===== config.mk =====
export PLATFORM = asap7
export DESIGN_NAME = gpio_spi_master
export DESIGN_NICKNAME = d
export VERILOG_FILES = /design/src/rtl/gpio_spi_master.sv
export SDC_FILE = /design/constraint.sdc
export NUM_CORES = 1
export LEC_CHECK = 0
export BUFFER_PORTS_ARGS = -buffer_cell BUFx4_ASAP7_75t_R
export CAP_MARGIN = 15
export CORE_MARGIN = 0.5
export CORE_UTILIZATION = 33
export CORNER = WC
export DETAILED_ROUTE_END_ITERATION = 10
export GPL_TIMING_DRIVEN = 0
export PLACE_DENSITY = 0.57
export SYNTH_ARGS = -nofsm -noshare
export SYNTH_HDL_FRONTEND = slang
export SYNTH_SLANG_ARGS = --single-unit

===== constraint.sdc =====
# times in ps, capacitances in fF
create_clock -name pclk -period 720 [get_ports pclk]
set_input_delay 72 -clock pclk [delete_from_list [all_inputs] [get_ports pclk]]
set_output_delay 72 -clock pclk [all_outputs]
set_load 2 [all_outputs]

===== src/rtl/gpio_spi_master.sv =====
`default_nettype none
// +----------------------------------------------------------------------------+
// | Module  : gpio_spi_master                                                  |
// | Brief   : SPI mode-0 master that sends 16-bit {rw, addr, data} frames to   |
// |           the GPIO expander. Define GPIO_SPI_MISO_SYNC_EN to add a 2-flop  |
// |           MISO synchroniser.                                               |
// | Revision: 1.0 - initial release                                            |
// +----------------------------------------------------------------------------+
module gpio_spi_master #(
  parameter int CLK_DIV    = 4,
  parameter int ADDR_WIDTH = 7,
  parameter int DATA_WIDTH = 8,
  parameter int GAP_CYCLES = 2
) (
  input  logic                  pclk,
  input  logic                  reset,
  input  logic                  req_valid,
  output logic                  req_ready,
  input  logic                  req_write,
  input  logic [ADDR_WIDTH-1:0] req_addr,
  input  logic [DATA_WIDTH-1:0] req_wdata,
  output logic                  rsp_valid,
  output logic [DATA_WIDTH-1:0] rsp_rdata,
  output logic                  busy,
  output logic                  sclk,
  output logic                  ss,
  output logic                  mosi,
  input  logic                  miso
);

  localparam int c_frame_w = 1 + ADDR_WIDTH + DATA_WIDTH;
  localparam int c_cnt_max = (CLK_DIV > GAP_CYCLES) ? CLK_DIV : GAP_CYCLES;
  localparam int c_cnt_w   = $clog2(c_cnt_max + 1);
  localparam int c_bit_w   = $clog2(c_frame_w);

  typedef enum logic [2:0] {
    S_IDLE  = 3'd0,
    S_SETUP = 3'd1,
    S_SHIFT = 3'd2,
    S_HOLD  = 3'd3,
    S_GAP   = 3'd4
  } state_t;

  state_t                state_q;
  logic [c_cnt_w-1:0]    cnt_q;
  logic [c_bit_w-1:0]    bit_q;
  logic [c_frame_w-2:0]  tx_q;
  logic [DATA_WIDTH-1:0] rx_q;
  logic                  wr_q;
  logic                  sclk_q;
  logic                  ss_q;
  logic                  mosi_q;
  logic                  rsp_valid_q;
  logic [DATA_WIDTH-1:0] rsp_rdata_q;

  logic [c_frame_w-1:0]  w_frame;
  logic                  w_miso;
  logic                  w_div_end;
  logic                  w_sample;

`ifdef GPIO_SPI_MISO_SYNC_EN
  // Synchroniser delay is absorbed by sampling two cycles into the high phase.
  localparam int c_sample = 2;
  logic [1:0] sync_q;

  always_ff @(posedge pclk or posedge reset) begin
    if (reset) begin
      sync_q <= 2'b00;
    end else begin
      sync_q <= {sync_q[0], miso};
    end
  end

  assign w_miso = sync_q[1];
`else
  localparam int c_sample = 0;
  assign w_miso = miso;
`endif

  assign w_frame   = {req_write, req_addr, req_write ? req_wdata : {DATA_WIDTH{1'b0}}};
  assign w_div_end = (cnt_q == c_cnt_w'(CLK_DIV - 1));
  assign w_sample  = (state_q == S_SHIFT) && sclk_q && (cnt_q == c_cnt_w'(c_sample));

  always_ff @(posedge pclk or posedge reset) begin
    if (reset) begin
      state_q     <= S_IDLE;
      cnt_q       <= '0;
      bit_q       <= '0;
      tx_q        <= '0;
      rx_q        <= '0;
      wr_q        <= 1'b0;
      sclk_q      <= 1'b0;
      ss_q        <= 1'b1;
      mosi_q      <= 1'b0;
      rsp_valid_q <= 1'b0;
      rsp_rdata_q <= '0;
    end else begin
      rsp_valid_q <= 1'b0;
      if (w_sample) begin
        rx_q <= {rx_q[DATA_WIDTH-2:0], w_miso};
      end
      case (state_q)
        S_IDLE: begin
          if (req_valid) begin
            tx_q    <= w_frame[c_frame_w-2:0];
            wr_q    <= req_write;
            mosi_q  <= w_frame[c_frame_w-1];
            ss_q    <= 1'b0;
            cnt_q   <= '0;
            bit_q   <= '0;
            state_q <= S_SETUP;
          end
        end
        S_SETUP: begin
          if (w_div_end) begin
            cnt_q   <= '0;
            sclk_q  <= 1'b1;
            state_q <= S_SHIFT;
          end else begin
            cnt_q <= cnt_q + 1'b1;
          end
        end
        S_SHIFT: begin
          if (w_div_end) begin
            cnt_q <= '0;
            if (!sclk_q) begin
              sclk_q <= 1'b1;
            end else begin
              sclk_q <= 1'b0;
              if (bit_q == c_bit_w'(c_frame_w - 1)) begin
                state_q <= S_HOLD;
              end else begin
                bit_q  <= bit_q + 1'b1;
                mosi_q <= tx_q[c_frame_w-2];
                tx_q   <= {tx_q[c_frame_w-3:0], 1'b0};
              end
            end
          end else begin
            cnt_q <= cnt_q + 1'b1;
          end
        end
        S_HOLD: begin
          if (w_div_end) begin
            cnt_q       <= '0;
            ss_q        <= 1'b1;
            mosi_q      <= 1'b0;
            rsp_valid_q <= 1'b1;
            rsp_rdata_q <= wr_q ? {DATA_WIDTH{1'b0}} : rx_q;
            state_q     <= S_GAP;
          end else begin
            cnt_q <= cnt_q + 1'b1;
          end
        end
        S_GAP: begin
          if (cnt_q == c_cnt_w'(GAP_CYCLES - 1)) begin
            cnt_q   <= '0;
            state_q <= S_IDLE;
          end else begin
            cnt_q <= cnt_q + 1'b1;
          end
        end
        default: state_q <= S_IDLE;
      endcase
    end
  end

  assign req_ready = (state_q == S_IDLE);
  assign busy      = (state_q != S_IDLE);
  assign sclk      = sclk_q;
  assign ss        = ss_q;
  assign mosi      = mosi_q;
  assign rsp_valid = rsp_valid_q;
  assign rsp_rdata = rsp_rdata_q;

endmodule
`default_nettype wire

# Yosys cells after proc, flatten, opt, wreduce, memory -nomap -nowiden
# Cells that the tools add are included.
# W data, S select, Z words.
[totals]
output_inout_bits = 14
input_bits = 20
wordCells = 85
register_bits = 46
[classes]
reduce_logical = 19
n_addsub = 2
eq_ne = 15
mux = 38
[ops]
columns = ["operator", "n"]
rows = [
  ["$mux W15", 4],
  ["$mux W3", 10],
  ["$pmux W15 S2", 1],
  ["$mux W4", 4],
  ["$mux W8", 2],
  ["$pmux W3 S5", 1],
  ["$ne A2 B2 Y1 const B", 7],
  ["$mux W1", 11],
  ["$eq A3 B2 Y1 const B", 3],
  ["$pmux W3 S3", 1],
  ["$reduce_bool A3 Y1", 3],
  ["$pmux W4 S2", 1],
  ["$reduce_and A7 Y1", 1],
  ["$eq A3 B1 Y1 const B", 2],
  ["$logic_not A3 Y1", 2],
  ["$reduce_and A2 Y1", 3],
  ["$reduce_and A3 Y1", 2],
  ["$reduce_and A6 Y1", 1],
  ["$reduce_bool A2 Y1", 3],
  ["$reduce_and A5 Y1", 1],
  ["$add A4 B1 Y4 const B", 1],
  ["$eq A4 B4 Y1 const B", 1],
  ["$pmux W1 S2", 2],
  ["$add A3 B1 Y3 const B", 1],
  ["other kinds (5)", 6],
]

# Depth between registers and ports, before layout
# Gate-level depths: netlist of run 1.
[logic_depth]
depth_word = 5
mapped_depth = 7
depth_no_buf = 5

# Worst setup path after synthesis of run 1
# Ideal clock, no wire load.
[synth_timing]
path_kind = "register to register"
from = "register state_q[1]"
to = "register rx_q[0]"
t_arrival_ps = 360.3
period_less_slack_ps = 394.3
n_path_buf = 1
setup_ps = 34.1
required_ps = 685.9
path_stages_with_launch = 7
setup_slack_ps = 325.7
cell_sequence = "DFFASRHQNx1 INVx1 NAND2x2 OR5x1 BUFx3 NAND2x1 OA21x2"
[synth_via]
elab_chain_len = 3
[synth_rtl]
columns = ["item", "line_no", "source"]
rows = [
  ["from (decl)", "44", "state_t state_q;"],
  ["from (signal assigned)", "86", "state_q <= S_IDLE;"],
  ["from (signal assigned)", "111", "state_q <= S_SETUP;"],
  ["from (signal assigned)", "118", "state_q <= S_SHIFT;"],
  ["$eq A3 B2 Y1", "82", "assign w_sample = (state_q == S_SHIFT) && sclk_q && (cnt_q == c_cnt_w'(c_sample));"],
  ["$logic_and A1 B1 Y1 (2 in a row)", "82", ""],
  ["to (signal assigned)", "100", "rx_q <= {rx_q[DATA_WIDTH-2:0], w_miso};"],
  ["to (decl)", "48", "logic [DATA_WIDTH-1:0] rx_q;"],
]
# No other way between the ends.
# A chain may end at the register's enable or synchronous reset.

# Worst setup path after layout of run 1
[layout_timing]
from = "register state_q[1]"
to = "output port busy"
[layout_via]
elab_chain_len = 1
[layout_rtl]
columns = ["item", "line_no", "source"]
rows = [
  ["$reduce_bool A3 Y1", "168", "assign busy = (state_q != S_IDLE);"],
  ["to (decl)", "24", "output logic busy,"],
]
# No other way between the ends.

==> flow_results.org, run 1 <==
** STA
- Setup violations remaining at the end of the flow were counted as 0.
- Max frequency :: 2033 MHz
- Unrepaired setup endpoints after global routing :: no
- The max-slew violation count came to 0.
- Max_slew headroom :: 66.06%
- The clock period could shrink to approximately 490 ps.
- Dividing the final minimum period by the clock period gives about two thirds.
- Slew @ Worst Pin :: 108.6 ps
- TNS Setup :: 0 ps
- On the final layout, the worst hold slack is 22.93 ps.
- Clk_skew :: approximately 10 ps
- The final number of hold-violating endpoints came to 0.

** Yosys
- After synthesis, flip-flops and latches occupy ~48% of the total area.
- Main area contributors after synthesis :: DFFASRHQNx1_ASAP7_75t_R 48%, AOI21x1_ASAP7_75t_R 5.8%, NAND2x1_ASAP7_75t_R 4.8%, OR3x1_ASAP7_75t_R 4.8%, OAI21x1_ASAP7_75t_R 4.8%
- Synthesis produced 250 cells.
- Unique masters post-synth :: 32
- The mapped netlist covers 36.14 um^2.
- Synthesis inferred 46 register bits.
- The share of synthesized area in the top cell type comes to between 40% and 50%.
- Mean instance size in the synthesized netlist :: 0.1446 um^2
- Synth area leader :: DFFASRHQNx1_ASAP7_75t_R
- Most used flip-flop cell after synthesis :: DFFASRHQNx1_ASAP7_75t_R
- For this run, the number of Yosys warnings is 1.
- Share of synthesized flip-flops with an asynchronous set or reset :: 100.0%

** CTS
- CTS root buf :: BUFx2_ASAP7_75t_R
- Number of instances resized during post-cts repair :: 0
- TritonCTS built the clock tree.
- Maximum clock insertion buffer count :: 2
- The H-tree was split into 2 levels.
- After clock tree synthesis, the clock-pin slew on the worst setup and hold paths is about 64 ps.
- Counting the buffers created by CTS gives 5.
- Number of sinks on the clock net :: 46
- Clock latency of the later-clocked register in the worst-skew pair :: around 85 ps

** Layout
- Fin util :: 42.08%
- Proportion of layout cells with a drive suffix above 1 :: between 30% and 40%
- Area growth from synthesis to final layout :: 24.49%
- The top cell types in the final layout, fill and taps aside, are 46 x DFFASRHQNx1_ASAP7_75t_R, 46 x TIEHIx1_ASAP7_75t_R, 32 x BUFx4_ASAP7_75t_R.
- At the end of the flow, the number of nets in the layout was 357.
- Number of diodes :: 0

** Route
- Wire length reported by the detailed router :: 671 um
- Summing over every cut layer, the via total after detailed routing is 2487.
- Antenna-violating nets left :: 0
- After detailed routing, the average wire length per cell comes to around 1.6 um.
- The first detailed-routing pass took 3 iterations.
- Initial DRC count :: between 40 and 50
- Sum of M4 wire segment lengths after detailed routing :: around 37 um
- After detailed routing, the number of remaining DRC violations is 0.
- Detailed routing placed a total of 319 um of wire on M3.
- After detailed routing, the number of vias per cell comes to 6.007.
- Wire length on M2 :: 299 um

** Worst setup path
- Data arrival at the endpoint of the critical path :: around 420 ps
- The critical path goes through BUFx2 -> AND3x1 -> BUFx3 -> INVx1 -> BUFx4.
- Maximum single-stage delay on the critical path :: 117 ps
- Of all nets on the critical path, the largest fanout is 10.
- Critical-path top delay cell :: DFFASRHQNx1_ASAP7_75t_R
- STA classifies the critical path startpoint as a register.
- STA classifies the critical path endpoint as an output port.
- At the worst endpoint, the required time is approximately 650 ps.
- Class of the most critical setup path :: register to output port

** GRT
- The total overflow left after global routing is 0.
- Vias in the first global route :: 2375
- Maximum number of pins on one net before global-route repair :: 21
- The first global-routing pass estimated about 1100 um of wire.
- Combined global-route utilization of all metal layers :: 6.501%

** Die
- Initial Utilization :: 33.80%
- Die outline width :: 11.47 um
- After floorplanning, the core was sized to cover 106.9 um^2.
- The floorplan step set the die height to 11.47 um.
- Number of top-level pins :: 34
- DIE AREA :: 131.4 um^2
- Cell row count :: 38

** Worst hold path
- Worst hold path class :: input pin to register

** Run
- Across the run, the number of max-cap violations was 0.

** Power and ir drop
- Internal power comes to 0.0001891 W.
- Leakage dissipation :: about 460 nW
- Across the VDD grid, the largest voltage drop is 1.892 mV.
- Net switching is between 30 and 40% of the power.
- In this run the power density over the cells is 6889 nW/um^2.
- Combinational cells account for 52.0% of the total power.
- Of the total power, registers draw a little under two fifths.
- The analysis attributes to net switching a power of 0.0001205 W.
- Fraction of power consumed by the clock network :: between 10% and 20%

** Place
- In this run the tool buffered the top-level ports with 32 buffer cells.
- Final weighted congestion of routability-driven global placement :: between 0.5 and 0.6
- Placed wire-length estimate :: 491.6 um

** Outcome
- Status :: completed
[layout make-up]
cell class / count / area (um^2)
Tap cell: 76 / 2.216
Clock inverter: 1 / 0.1021
Sequential cell: 46 / 17.44
Tie cell: 46 / 2.012
Inverter: 31 / 1.400
Fill cell: 577 / 61.94
Clock buffer: 7 / 0.7144
Buffer: 16 / 1.400
Timing Repair Buffer: 35 / 3.835
Multi-Input combinational cell: 156 / 15.88
[metal layers]
layer  vias up  part of all wire [%]  global-route usage (%)
M6           0                     0                       0
M2        1395                    45                   16.20
M7           -                     0                       0
M5           0                   2.1                   1.649
M1         969                     -                       -
M3          99                    48                   12.32
M4          24                   5.5                   1.806
[critical path, delay by kind of cell (launching register included)]
kind                   cells  cell delay, ps
DFF                        1             117
and+or+nand+nor            1              47
buffers and inverters      4             170
[power by group through the flow]
stage	sequential [W]	clock, W	combinational (W)
after floorplan	0.000115	0	0.000131
after global placement	0.000118	0	0.000160
after detailed placement	0.000118	0	0.000162
after CTS	0.000116	0.0000338	0.000162
after global routing	0.000118	0.0000356	0.000170
final	0.000116	0.0000330	0.000161
[worst paths after layout]
kind	endpoint	from	cells after the start	slack, ps
min in group asynchronous	rsp_rdata[7]	reset	3	28
max in group asynchronous	ss	reset	4	570
min reg2reg	rsp_rdata[5]	rsp_rdata[5]	1	79
max reg2reg	tx_q[11]	sclk	6	279
max	busy	state_q[1]	5	228
min	rx_q[0]	miso	2	23
[Yosys cell counts, types with 2 or more instances]
cell	count
DFFASRHQNx1_ASAP7_75t_R	46
INVx1_ASAP7_75t_R	30
NAND2x1_ASAP7_75t_R	20
OR3x1_ASAP7_75t_R	20
AOI21x1_ASAP7_75t_R	18
OA21x2_ASAP7_75t_R	15
OAI21x1_ASAP7_75t_R	15
AND3x1_ASAP7_75t_R	14
AND2x2_ASAP7_75t_R	12
AO21x1_ASAP7_75t_R	8
BUFx2_ASAP7_75t_R	8
OA211x2_ASAP7_75t_R	8
BUFx3_ASAP7_75t_R	6
NOR2x1_ASAP7_75t_R	5
OR4x1_ASAP7_75t_R	5
AND4x1_ASAP7_75t_R	3
BUFx6f_ASAP7_75t_R	2
[per-stage QoR]
step           power [W]  worst slack, ps  instance area [um^2]  std cells
5_1_grt        0.0003238            216.9                 44.99        414
2_1_floorplan  0.0002464            325.7                 38.11        295
3_3_place_gp   0.0002774            238.9                 43.59        403
6_report       0.0003100            228.0                 44.99        414
3_5_place_dp   0.0002795            289.9                 44.10        405
4_1_cts        0.0003124            226.0                 44.92        413
[flip-flops by register name, summed over array words and instances (netlist names)]
name,cells
mosi,1
sclk,1
rsp_rdata,8
rx_q,8
state_q,3
cnt_q,3
wr_q,1
rsp_valid,1
tx_q,15
bit_q,4
ss,1
[cells by family after synthesis]
kind of cell              synth area share (%)
DFF                                      48.25
buffers and inverters                    7.705
other                                   0.1210
and+or+nand+nor                          22.71
xor gates and xnor gates                0.4437
AOI/OAI and AO/OA                        20.77
[timing repair]
| item | in CTS | in global routing |
|---|---|---|
| setup buffers | 0 | 0 |
| endpoints found under the hold margin | 0 | 10 |
| hold buffers | 0 | 1 |
Power figures use the tool's default switching activity.
==> run 2, diff against run 1 <==
- ABC_AREA: default -> 1
- PLACE_DENSITY: 0.57 -> 0.59
- clock period: 720 -> 426 ps (I/O delays scaled with it)
==> run 2 against run 1 <==
Net effect:
- design area up 12%
- worst setup slack worse by 220 ps
- critical path type is now register to register
- largest cell class is now multi-input gates
- flip-flop and latch count unchanged
- combinational power down 92%
- register-to-register slack worse by 270 ps
==> flow_results.org, run 2 <==
** Outcome
- The run finished with clean final reports.

** Route
- Sum of M3 wire segment lengths after detailed routing :: 321 um (+0.63%)
- Via density per instance :: 5.596 (-6.8%)
- The total via count after detailed routing was 2686 (+8.0%).
- The wire length on M2 is 304 um (+1.7%).
- The detailed-route DRC error count is 0 (unchanged).
- The number of violations reported at the end of detailed-routing iteration 0 came to 30 (-32%).
- Wire length per cell after detailed routing :: 1.423 um (-12%)
- The count of nets left with antenna violations after detail routing was 0 (unchanged).
- 1st-pass router iterations :: 3 (unchanged)
- The M4 routed wirelength was 42 um (+14%).
- The final routed wirelength across all metal layers was 683 um (+1.8%).

** Layout
- The flip-flop count of the largest register, all copies and words added came to 15 (unchanged).
- The total non-filler cell area in the finished layout was 50.17 um^2 (+12%).
- In the layout the commonest cells are 56 x INVx1_ASAP7_75t_R, 55 x OAI21x1_ASAP7_75t_R, 46 x DFFASRHQNx1_ASAP7_75t_R, 46 x TIEHIx1_ASAP7_75t_R, 37 x BUFx4_ASAP7_75t_R.
- The post-layout utilization of the core was 42.38% (+0.30 points).
- Leaving out fill and tap cells, the most frequent cell in the layout is INVx1_ASAP7_75t_R.
- Final std cells w/o fill :: 480 (+16%)
- The number of nets in the layout came to 419 (+17%).
- Top reg by flops :: tx_q
- Number of diodes :: 0 (unchanged)
- Area growth from synthesis to final layout :: 24.81%
- Proportion of layout cells with a drive suffix above 1 :: 22.25% (-8.5 points)

** GRT
- The pin count of the biggest net entering global routing came to 20 (-4.8%).
- The first-pass GRT wire length was 1177 um (+4.2%).
- Combined global-route utilization of all metal layers :: 6.125% (-0.38 points)
- The via count of the first global-routing pass was 2597 (+9.3%).
- The global route total overflow is 0 (unchanged).

** STA
- Dividing the final minimum period by the clock period gives 96.95%.
- TNS Setup :: 0 ps (unchanged)
- The remaining max-slew budget at the tightest pin is 72.02% (+6.0 points).
- The setup clock skew after layout came to 5.549 ps (-4.340 ps).
- The setup slack of the critical path after layout was 13.01 ps (-215.0 ps).
- Slew @ Worst Pin :: 89.52 ps (-19.07 ps)
- Final count of negative-setup-slack endpoints :: 0 (unchanged)
- The max-slew violation count is 0 (unchanged).
- Setup repair after global routing left no endpoint under its margin.
- Counting I/O delays and the setup requirement, the final critical path takes 413.0 ps.
- Max frequency :: 2421 MHz
- Hold violation count in the final report :: 0 (unchanged)

** CTS
- TritonCTS clock tree :: done
- The CTS sink count is 46 (unchanged).
- The maximum buffer depth of the clock tree came to 2 (unchanged).
- The clock insertion delay at the later pin of the skew report is 84 ps (about the same).
- H-tree level count :: 2 (unchanged)
- CTS root buf :: BUFx4_ASAP7_75t_R
- The number of clock buffers inserted by TritonCTS came to 5 (unchanged).
- Clock input transition at the sequential cells of the worst setup and hold paths :: 41 ps (-24 ps)

** Die
- Die height :: 12.04 um (+5.0%)
- DIE AREA :: 144.9 um^2 (+10%)
- The area of the placeable core is 118.4 um^2 (+11%).
- Initial Utilization :: 33.95% (+0.15 points)
- Die outline width :: 12.04 um (+5.0%)
- Cell row count :: 40 (+5.3%)
- Number of top-level pins :: 34 (unchanged)

** Yosys
- Ranked by total cell area, the synthesized netlist is headed by DFFASRHQNx1_ASAP7_75t_R 43%, OAI21x1_ASAP7_75t_R 16%, AO21x1_ASAP7_75t_R 7.4%, NOR2x1_ASAP7_75t_R 7.0%, INVx1_ASAP7_75t_R 6.2%.
- Share of the synthesized area in the top cell type :: 43.38% (-4.9 points)
- The simple-gate share of the synthesized area is 19.88% (-2.8 points).
- Xor and xnor area share after synthesis :: 0% (-0.44 points)
- Number of synthesis warnings :: 1 (unchanged)
- The synthesized-area fraction occupied by ao, oa, aoi and oai cells came to 25.17% (+4.4 points).
- Synth area leader :: DFFASRHQNx1_ASAP7_75t_R
- Most used flip-flop cell after synthesis :: DFFASRHQNx1_ASAP7_75t_R
- Sorting the synthesized cells by how often they occur yields 57 x INVx1_ASAP7_75t_R, 55 x OAI21x1_ASAP7_75t_R, 46 x DFFASRHQNx1_ASAP7_75t_R.
- The synthesized flop and latch total came to 46 (unchanged).
- The synthesized netlist cell count was 302 (+21%).
- The share of the yosys chip area belonging to registers is 43.38% (-4.9 points).
- The area of the mapped netlist is 40.20 um^2 (+11%).
- Unique masters post-synth :: 25 (-22%)
- By instance count, the leading cell after synthesis is INVx1_ASAP7_75t_R.
- Mean instance size in the synthesized netlist :: 0.1331 um^2 (-7.9%)
- After synthesis, the largest family of logic cells by area is compound AO/OA/AOI/OAI gates.
- The fraction of registers with async set or reset after synthesis came to 100.0% (unchanged).
- Adder-cell share of the synthesized area :: 0% (unchanged)

** Worst setup path
- The worst setup path is of the register to register kind.
- Data arrival at the endpoint of the critical path :: 468 ps (+49 ps)
- The worst setup path is launched from a register.
- Critical-path top delay cell :: DFFASRHQNx1_ASAP7_75t_R
- Required time of the critical path :: 481 ps (-167 ps)
- Maximum single-stage delay on the critical path :: 110 ps (-7 ps)
- Sequence of cells on the critical path :: BUFx6f -> NAND2x2 -> OR3x1 -> NAND2x2 -> OR2x6 -> BUFx12f -> BUFx12f -> OAI21x1
- Largest fanout on the critical path :: 10 (unchanged)
- The worst setup path is captured at a register.
- FF-to-FF setup slack :: 13 ps (-266 ps)

** Worst hold path
- Worst hold path class :: input pin to asynchronous set/reset pin

** Power and ir drop
- Power dissipated by switching net loads :: 0.00003953 W (-67%)
- The areal power density over the cells came to 2640 nW/um^2 (-62%).
- Peak VDD IR :: 1.490 mV (-21%)
- The sequential share of power is 47.8% (+10 points).
- Leakage dissipation :: 672.3 nW (+48%)
- Part of the total power dissipated in combinational logic :: 9.2% (-43 points)
- Internal power :: 0.00009222 W (-51%)
- Switching fraction of total power :: 29.85% (-9.0 points)
- Fraction of power consumed by the clock network :: 43.1% (+33 points)

** Place
- Total instance count after detailed placement :: 461 (+14%)
- The detailed placement HPWL was 504.5 um (+2.6%).
- Worst-case setup slack after placement :: -24.10 ps (-314.0 ps)
- The number of port buffers was 32 (unchanged).
- Dpl cell area :: 48.30 um^2 (+9.5%)
- The weighted congestion reported at the end of routability-driven placement was 0.5201 (+1.6%).

** Run
- The number of maximum-capacitance violations came to 0 (unchanged).
run 2: cell type report:
cell class,count,area [um^2]
plain buffers,15,1.779
well taps,80,2.333
flip-flops and latches,46,17.44
inverters,60,2.726
repair buffers,46,4.884
fillers,637,68.22
tie cells,46,2.012
clock buffers,6,0.6853
clock inverters,2,0.1458
multi-input cells,179,18.17
run 2: metal layers:
layer | GRT usage (%) | part of all wire [%] | vias to the layer above
M1 | - | - | 1085
M2 | 15.65 | 45 | 1472
M3 | 11.35 | 47 | 104
M4 | 1.469 | 6.1 | 25
M5 | 1.656 | 2.0 | 0
M6 | 0 | 0 | 0
M7 | 0 | 0 | -
run 2: timing repair:
action	in CTS	in global routing
hold buffers	2	0
setup endpoints to repair	23	13
hold endpoints to repair	9	0
setup buffers	5	5
gates resized for setup	2	1
pin swaps	4	4
run 2: path summary, 6_finish.rpt:
| kind | depth (start not counted) | start | endpoint |
|---|---|---|---|
| min in group pclk | 2 | req_write | wr_q |
| hold reg to reg | 3 | mosi | mosi |
| hold / removal | 3 | reset | tx_q[5] |
| setup reg to reg | 8 | state_q[0] | tx_q[10] |
| max in group asynchronous | 4 | reset | ss |
| setup / recovery | 8 | state_q[0] | tx_q[10] |
run 2: per-stage QoR:
| step | hold slack, ps | total power (W) |
|---|---|---|
| 4_1_cts | 6.669 | 0.0001343 |
| 3_3_place_gp | 92.73 | 0.00007601 |
| 5_1_grt | 6.186 | 0.0001383 |
| 6_report | 7.214 | 0.0001324 |
| 3_5_place_dp | 80.85 | 0.00007716 |
| 2_1_floorplan | 53.19 | 0.00007143 |
run 2: power by group through the flow:
stage          combinational, W  clock [W]  sequential (W)
2_1_floorplan        0.00000614          0       0.0000653
3_3_place_gp          0.0000106          0       0.0000654
3_5_place_dp          0.0000119          0       0.0000652
4_1_cts               0.0000122  0.0000589       0.0000633
5_1_grt               0.0000130  0.0000620       0.0000632
6_report              0.0000121  0.0000570       0.0000633
run 2: kinds of logic (layout without fill, tap and decap cells):
logic type / Yosys count / count (layout)
other: 1 / 46
DFF: 46 / 46
and+or+nand+nor: 84 / 84
buffers and inverters: 76 / 129
AOI/OAI and AO/OA: 95 / 95
run 2: critical path: cells and delay by family (launching register included):
family / cells / cell delay, ps
buf+inv: 3 / 101
simple gates: 4 / 149
flops: 1 / 110
compound gates: 1 / 19
==> run 3, diff against run 2 <==
- PLACE_DENSITY: 0.59 -> 0.57
- REMOVE_ABC_BUFFERS: default -> 1
- clock period: 426 -> 450 ps (I/O delays scaled with it)
==> run 3 against run 2 <==
Net effect:
- routed wire length is 4.1% lower
- non-clock buffer count decreased by 13
- hold slack worse by 0.22 ps
- flip-flop and latch count unchanged
- register-to-register slack improved by 6 ps
- global-route usage down 0.29 points
- count of clock-buffer cells in the layout is the same
- clock power is 2% higher
- cell count fell by 2.5%
- sequential share of layout area increased by 0.77 points
- highest routed layer unchanged
==> flow_results.org, run 3 (same netlist as run 2, synthesis figures left out) <==
** Power and ir drop
- Internal power :: 0.00008931 W (-3.2%)
- The reported leakage power is 627.7 nW (-6.6%).
- Fraction of power consumed by the clock network :: 44.9% (+1.8 points)
- Part of the total power dissipated in combinational logic :: 8.9% (-0.3 points)
- The overall power of the completed layout came to 0.0001294 W (-2.3%).
- Switching fraction of total power :: 30.48% (+0.63 points)
- Register share of total power :: 46.3% (-1.5 points)
- The areal power density over the cells is 2636 nW/um^2 (-0.13%).
- Power dissipated by switching net loads :: 0.00003943 W (-0.24%)
- The worst vdd rail ir drop came to 1.424 mV (-4.4%).

** STA
- The minimum clock period was 431.0 ps (+18.02 ps).
- The setup clock skew after layout is 5.816 ps (+0.2671 ps).
- Max_slew headroom :: 49.43% (-23 points)
- The maximum clock frequency was 2320 MHz (-4.2%).
- The setup slack of the critical path after layout was 18.99 ps (+5.985 ps).
- Slew @ Worst Pin :: 161.8 ps (+72.30 ps)
- The final setup violation count is 0 (unchanged).
- Unrepaired setup endpoints after global routing :: no
- The final clock period utilization by the worst path is 95.78% (-1.2 points).
- Hold violation count in the final report :: 0 (unchanged)
- The max-slew violation count is 0 (unchanged).

** Worst setup path
- The worst reg2reg path depth was 7 (-1).
- Critical-path top delay cell :: DFFASRHQNx1_ASAP7_75t_R
- Critical path launch point :: state_q[2]
- The arrival time of data at the critical path endpoint was 509 ps (+41 ps).
- FF-to-FF setup slack :: 19 ps (+6 ps)
- The most critical setup path has its endpoint at tx_q[12].
- Setup crit start kind :: register
- Critical register-to-register path startpoint :: state_q[2]
- The worst register-to-register path ends at tx_q[12].
- The top fanout value on the critical path was 21 (+11).
- Class of the most critical setup path :: register to register
- Maximum single-stage delay on the critical path :: 106 ps (-4 ps)
- The required time of the critical path was 528 ps (+47 ps).
- The worst setup path is captured at a register.
- Sequence of cells on the critical path :: NAND2x1 -> NOR2x2 -> BUFx6f -> NAND2x1 -> AND2x6 -> OR2x6 -> OAI21x1
- The most numerous cell type found on the critical path is NAND2x1_ASAP7_75t_R.

** Route
- The number of search-and-repair iterations in the first detailed-routing pass was 3 (unchanged).
- The final routed wirelength across all metal layers came to 655 um (-4.1%).
- Number of vias in the routed layout :: 2618 (-2.5%)
- The routed via count divided by cell count was 5.594 (about the same).
- Initial DRC count :: 30 (unchanged)
- Number of design rule violations left after detail routing :: 0 (unchanged)
- Antenna-violating nets left :: 0 (unchanged)
- Wire length per cell after detailed routing :: 1.400 um (-1.6%)

** Layout
- In the layout the commonest cells are 55 x INVx1_ASAP7_75t_R, 55 x OAI21x1_ASAP7_75t_R, 46 x DFFASRHQNx1_ASAP7_75t_R, 46 x TIEHIx1_ASAP7_75t_R, 38 x BUFx4_ASAP7_75t_R.
- The flip-flop count of the largest register, all copies and words added is 15 (unchanged).
- The fraction of final layout cells with drive strength greater than 1 came to 20.88% (-1.4 points).
- The post-layout utilization of the core came to 41.45% (-0.92 points).
- Relative to the synthesized area, the layout overhead comes to 22.09%.
- Number of nets at the end of the flow :: 407 (-2.9%)
- Top reg by flops :: tx_q
- The number of antenna cells inserted was 0 (unchanged).

** Die
- Cell row count :: 40 (unchanged)
- The die span in y is 12.04 um (unchanged).
- Number of top-level pins :: 34 (unchanged)
- The area of the placeable core is 118.4 um^2 (unchanged).
- The die footprint was 144.9 um^2 (unchanged).
- The floorplan die width was 12.04 um (unchanged).
- The initial standard-cell utilization of the core is 33.95% (unchanged).

** CTS
- CTS buffer count :: 5 (unchanged)
- Clock latency of the later-clocked register in the worst-skew pair :: 84 ps (about the same)
- H-tree level count :: 2 (unchanged)
- The maximum buffer depth of the clock tree is 2 (unchanged).
- The CTS sink count is 46 (unchanged).
- TritonCTS built the clock tree.
- CTS placed an instance of BUFx4_ASAP7_75t_R at the clock tree root.
- Clock input transition at the sequential cells of the worst setup and hold paths :: 43 ps (+2 ps)

** Place
- Worst-case setup slack after placement :: -57.78 ps (-33.68 ps)
- Final weighted congestion of routability-driven global placement :: 0.4925 (-5.3%)
- The number of port buffers was 33 (+3.1%).
- Placed wire-length estimate :: 493.1 um (-2.3%)

** GRT
- The global-route usage over all layers is 5.831% (-0.29 points).
- Final global-route overflow total :: 0 (unchanged)
- The via count of the first global-routing pass is 2563 (-1.3%).
- Global-route wire length before repair :: 1154 um (-2.0%)
- Maximum number of pins on one net before global-route repair :: 21 (+5.0%)

** Run
- The number of maximum-capacitance violations was 0 (unchanged).

** Outcome
- Status :: completed

** Worst hold path
- Worst hold path class :: input pin to asynchronous set/reset pin
==> run 3: changes by cell type in the layout (fill, tap and decap cells not counted), moves of 2 or more <==
cell                 previous run  this run
BUFx6f_ASAP7_75t_R              6         8
BUFx3_ASAP7_75t_R               6         1
OR3x2_ASAP7_75t_R               0         2
BUFx12f_ASAP7_75t_R             4         0
BUFx2_ASAP7_75t_R              13         5
BUFx10_ASAP7_75t_R              0         2
OR3x1_ASAP7_75t_R               8         6
INVx3_ASAP7_75t_R               2         0
==> run 3: power groups by stage <==
stage / combinational (W) / sequential (W) / clock, W
2_1_floorplan: 0.00000546 / 0.0000618 / 0
3_3_place_gp: 0.0000101 / 0.0000619 / 0
3_5_place_dp: 0.0000112 / 0.0000618 / 0
4_1_cts: 0.0000115 / 0.0000599 / 0.0000594
5_1_grt: 0.0000123 / 0.0000599 / 0.0000624
6_report: 0.0000115 / 0.0000599 / 0.0000581
==> run 3: critical path, delay by kind of cell, from the launching register on <==
family | cells | cell delay, ps
AOI/OAI and AO/OA | 1 | 18
and+or+nand+nor | 5 | 250
DFF | 1 | 106
buffers and inverters | 1 | 42
==> run 3: routing by layer <==
layer	wire length (um)	global-route usage, %	vias to the layer above
M5	10	0.8420	0
M1	-	-	1062
M4	32	1.659	16
M2	281	13.82	1465
M6	0	0	0
M7	0	0	-
M3	331	12.05	75
==> run 3: through the flow <==
stage	area, um^2	TNS [ps]	std cells	hold slack, ps
after floorplan	40.27	-4830	331	55.60
after global routing	49.08	0	468	7.714
after detailed placement	47.36	-1120	453	79.54
final	49.08	0	468	6.989
after global placement	45.97	-7609	444	93.76
after CTS	48.89	0	467	7.464
==> run 3: worst min-delay path by stage <==
stage	to	cells past startpoint
after floorplan	rx_q[0]	1
after global placement	rx_q[0]	2
after detailed placement	tx_q[4]	2
after CTS	tx_q[11]	3
after global routing	tx_q[4]	3
final	tx_q[4]	3
==> run 3: layout make-up <==
class                           instances  area [um^2]
Fill cell                             614        69.31
Multi-Input combinational cell        180        18.46
Sequential cell                        46        17.44
Timing Repair Buffer                   48        5.190
Inverter                               60        2.741
Tap cell                               80        2.333
Tie cell                               46        2.012
Clock buffer                            6       0.7144
Clock inverter                          2       0.1895
==> run 3: timing repair <==
action                                  4_1_cts  5_1_grt
hold buffers                                  2        0
gates resized for setup                       5        2
endpoints found under the hold margin         9        0
pin swaps                                     0        0
endpoints found under the setup margin       30       18
gates cloned                                  0        1
setup buffers                                 4        0
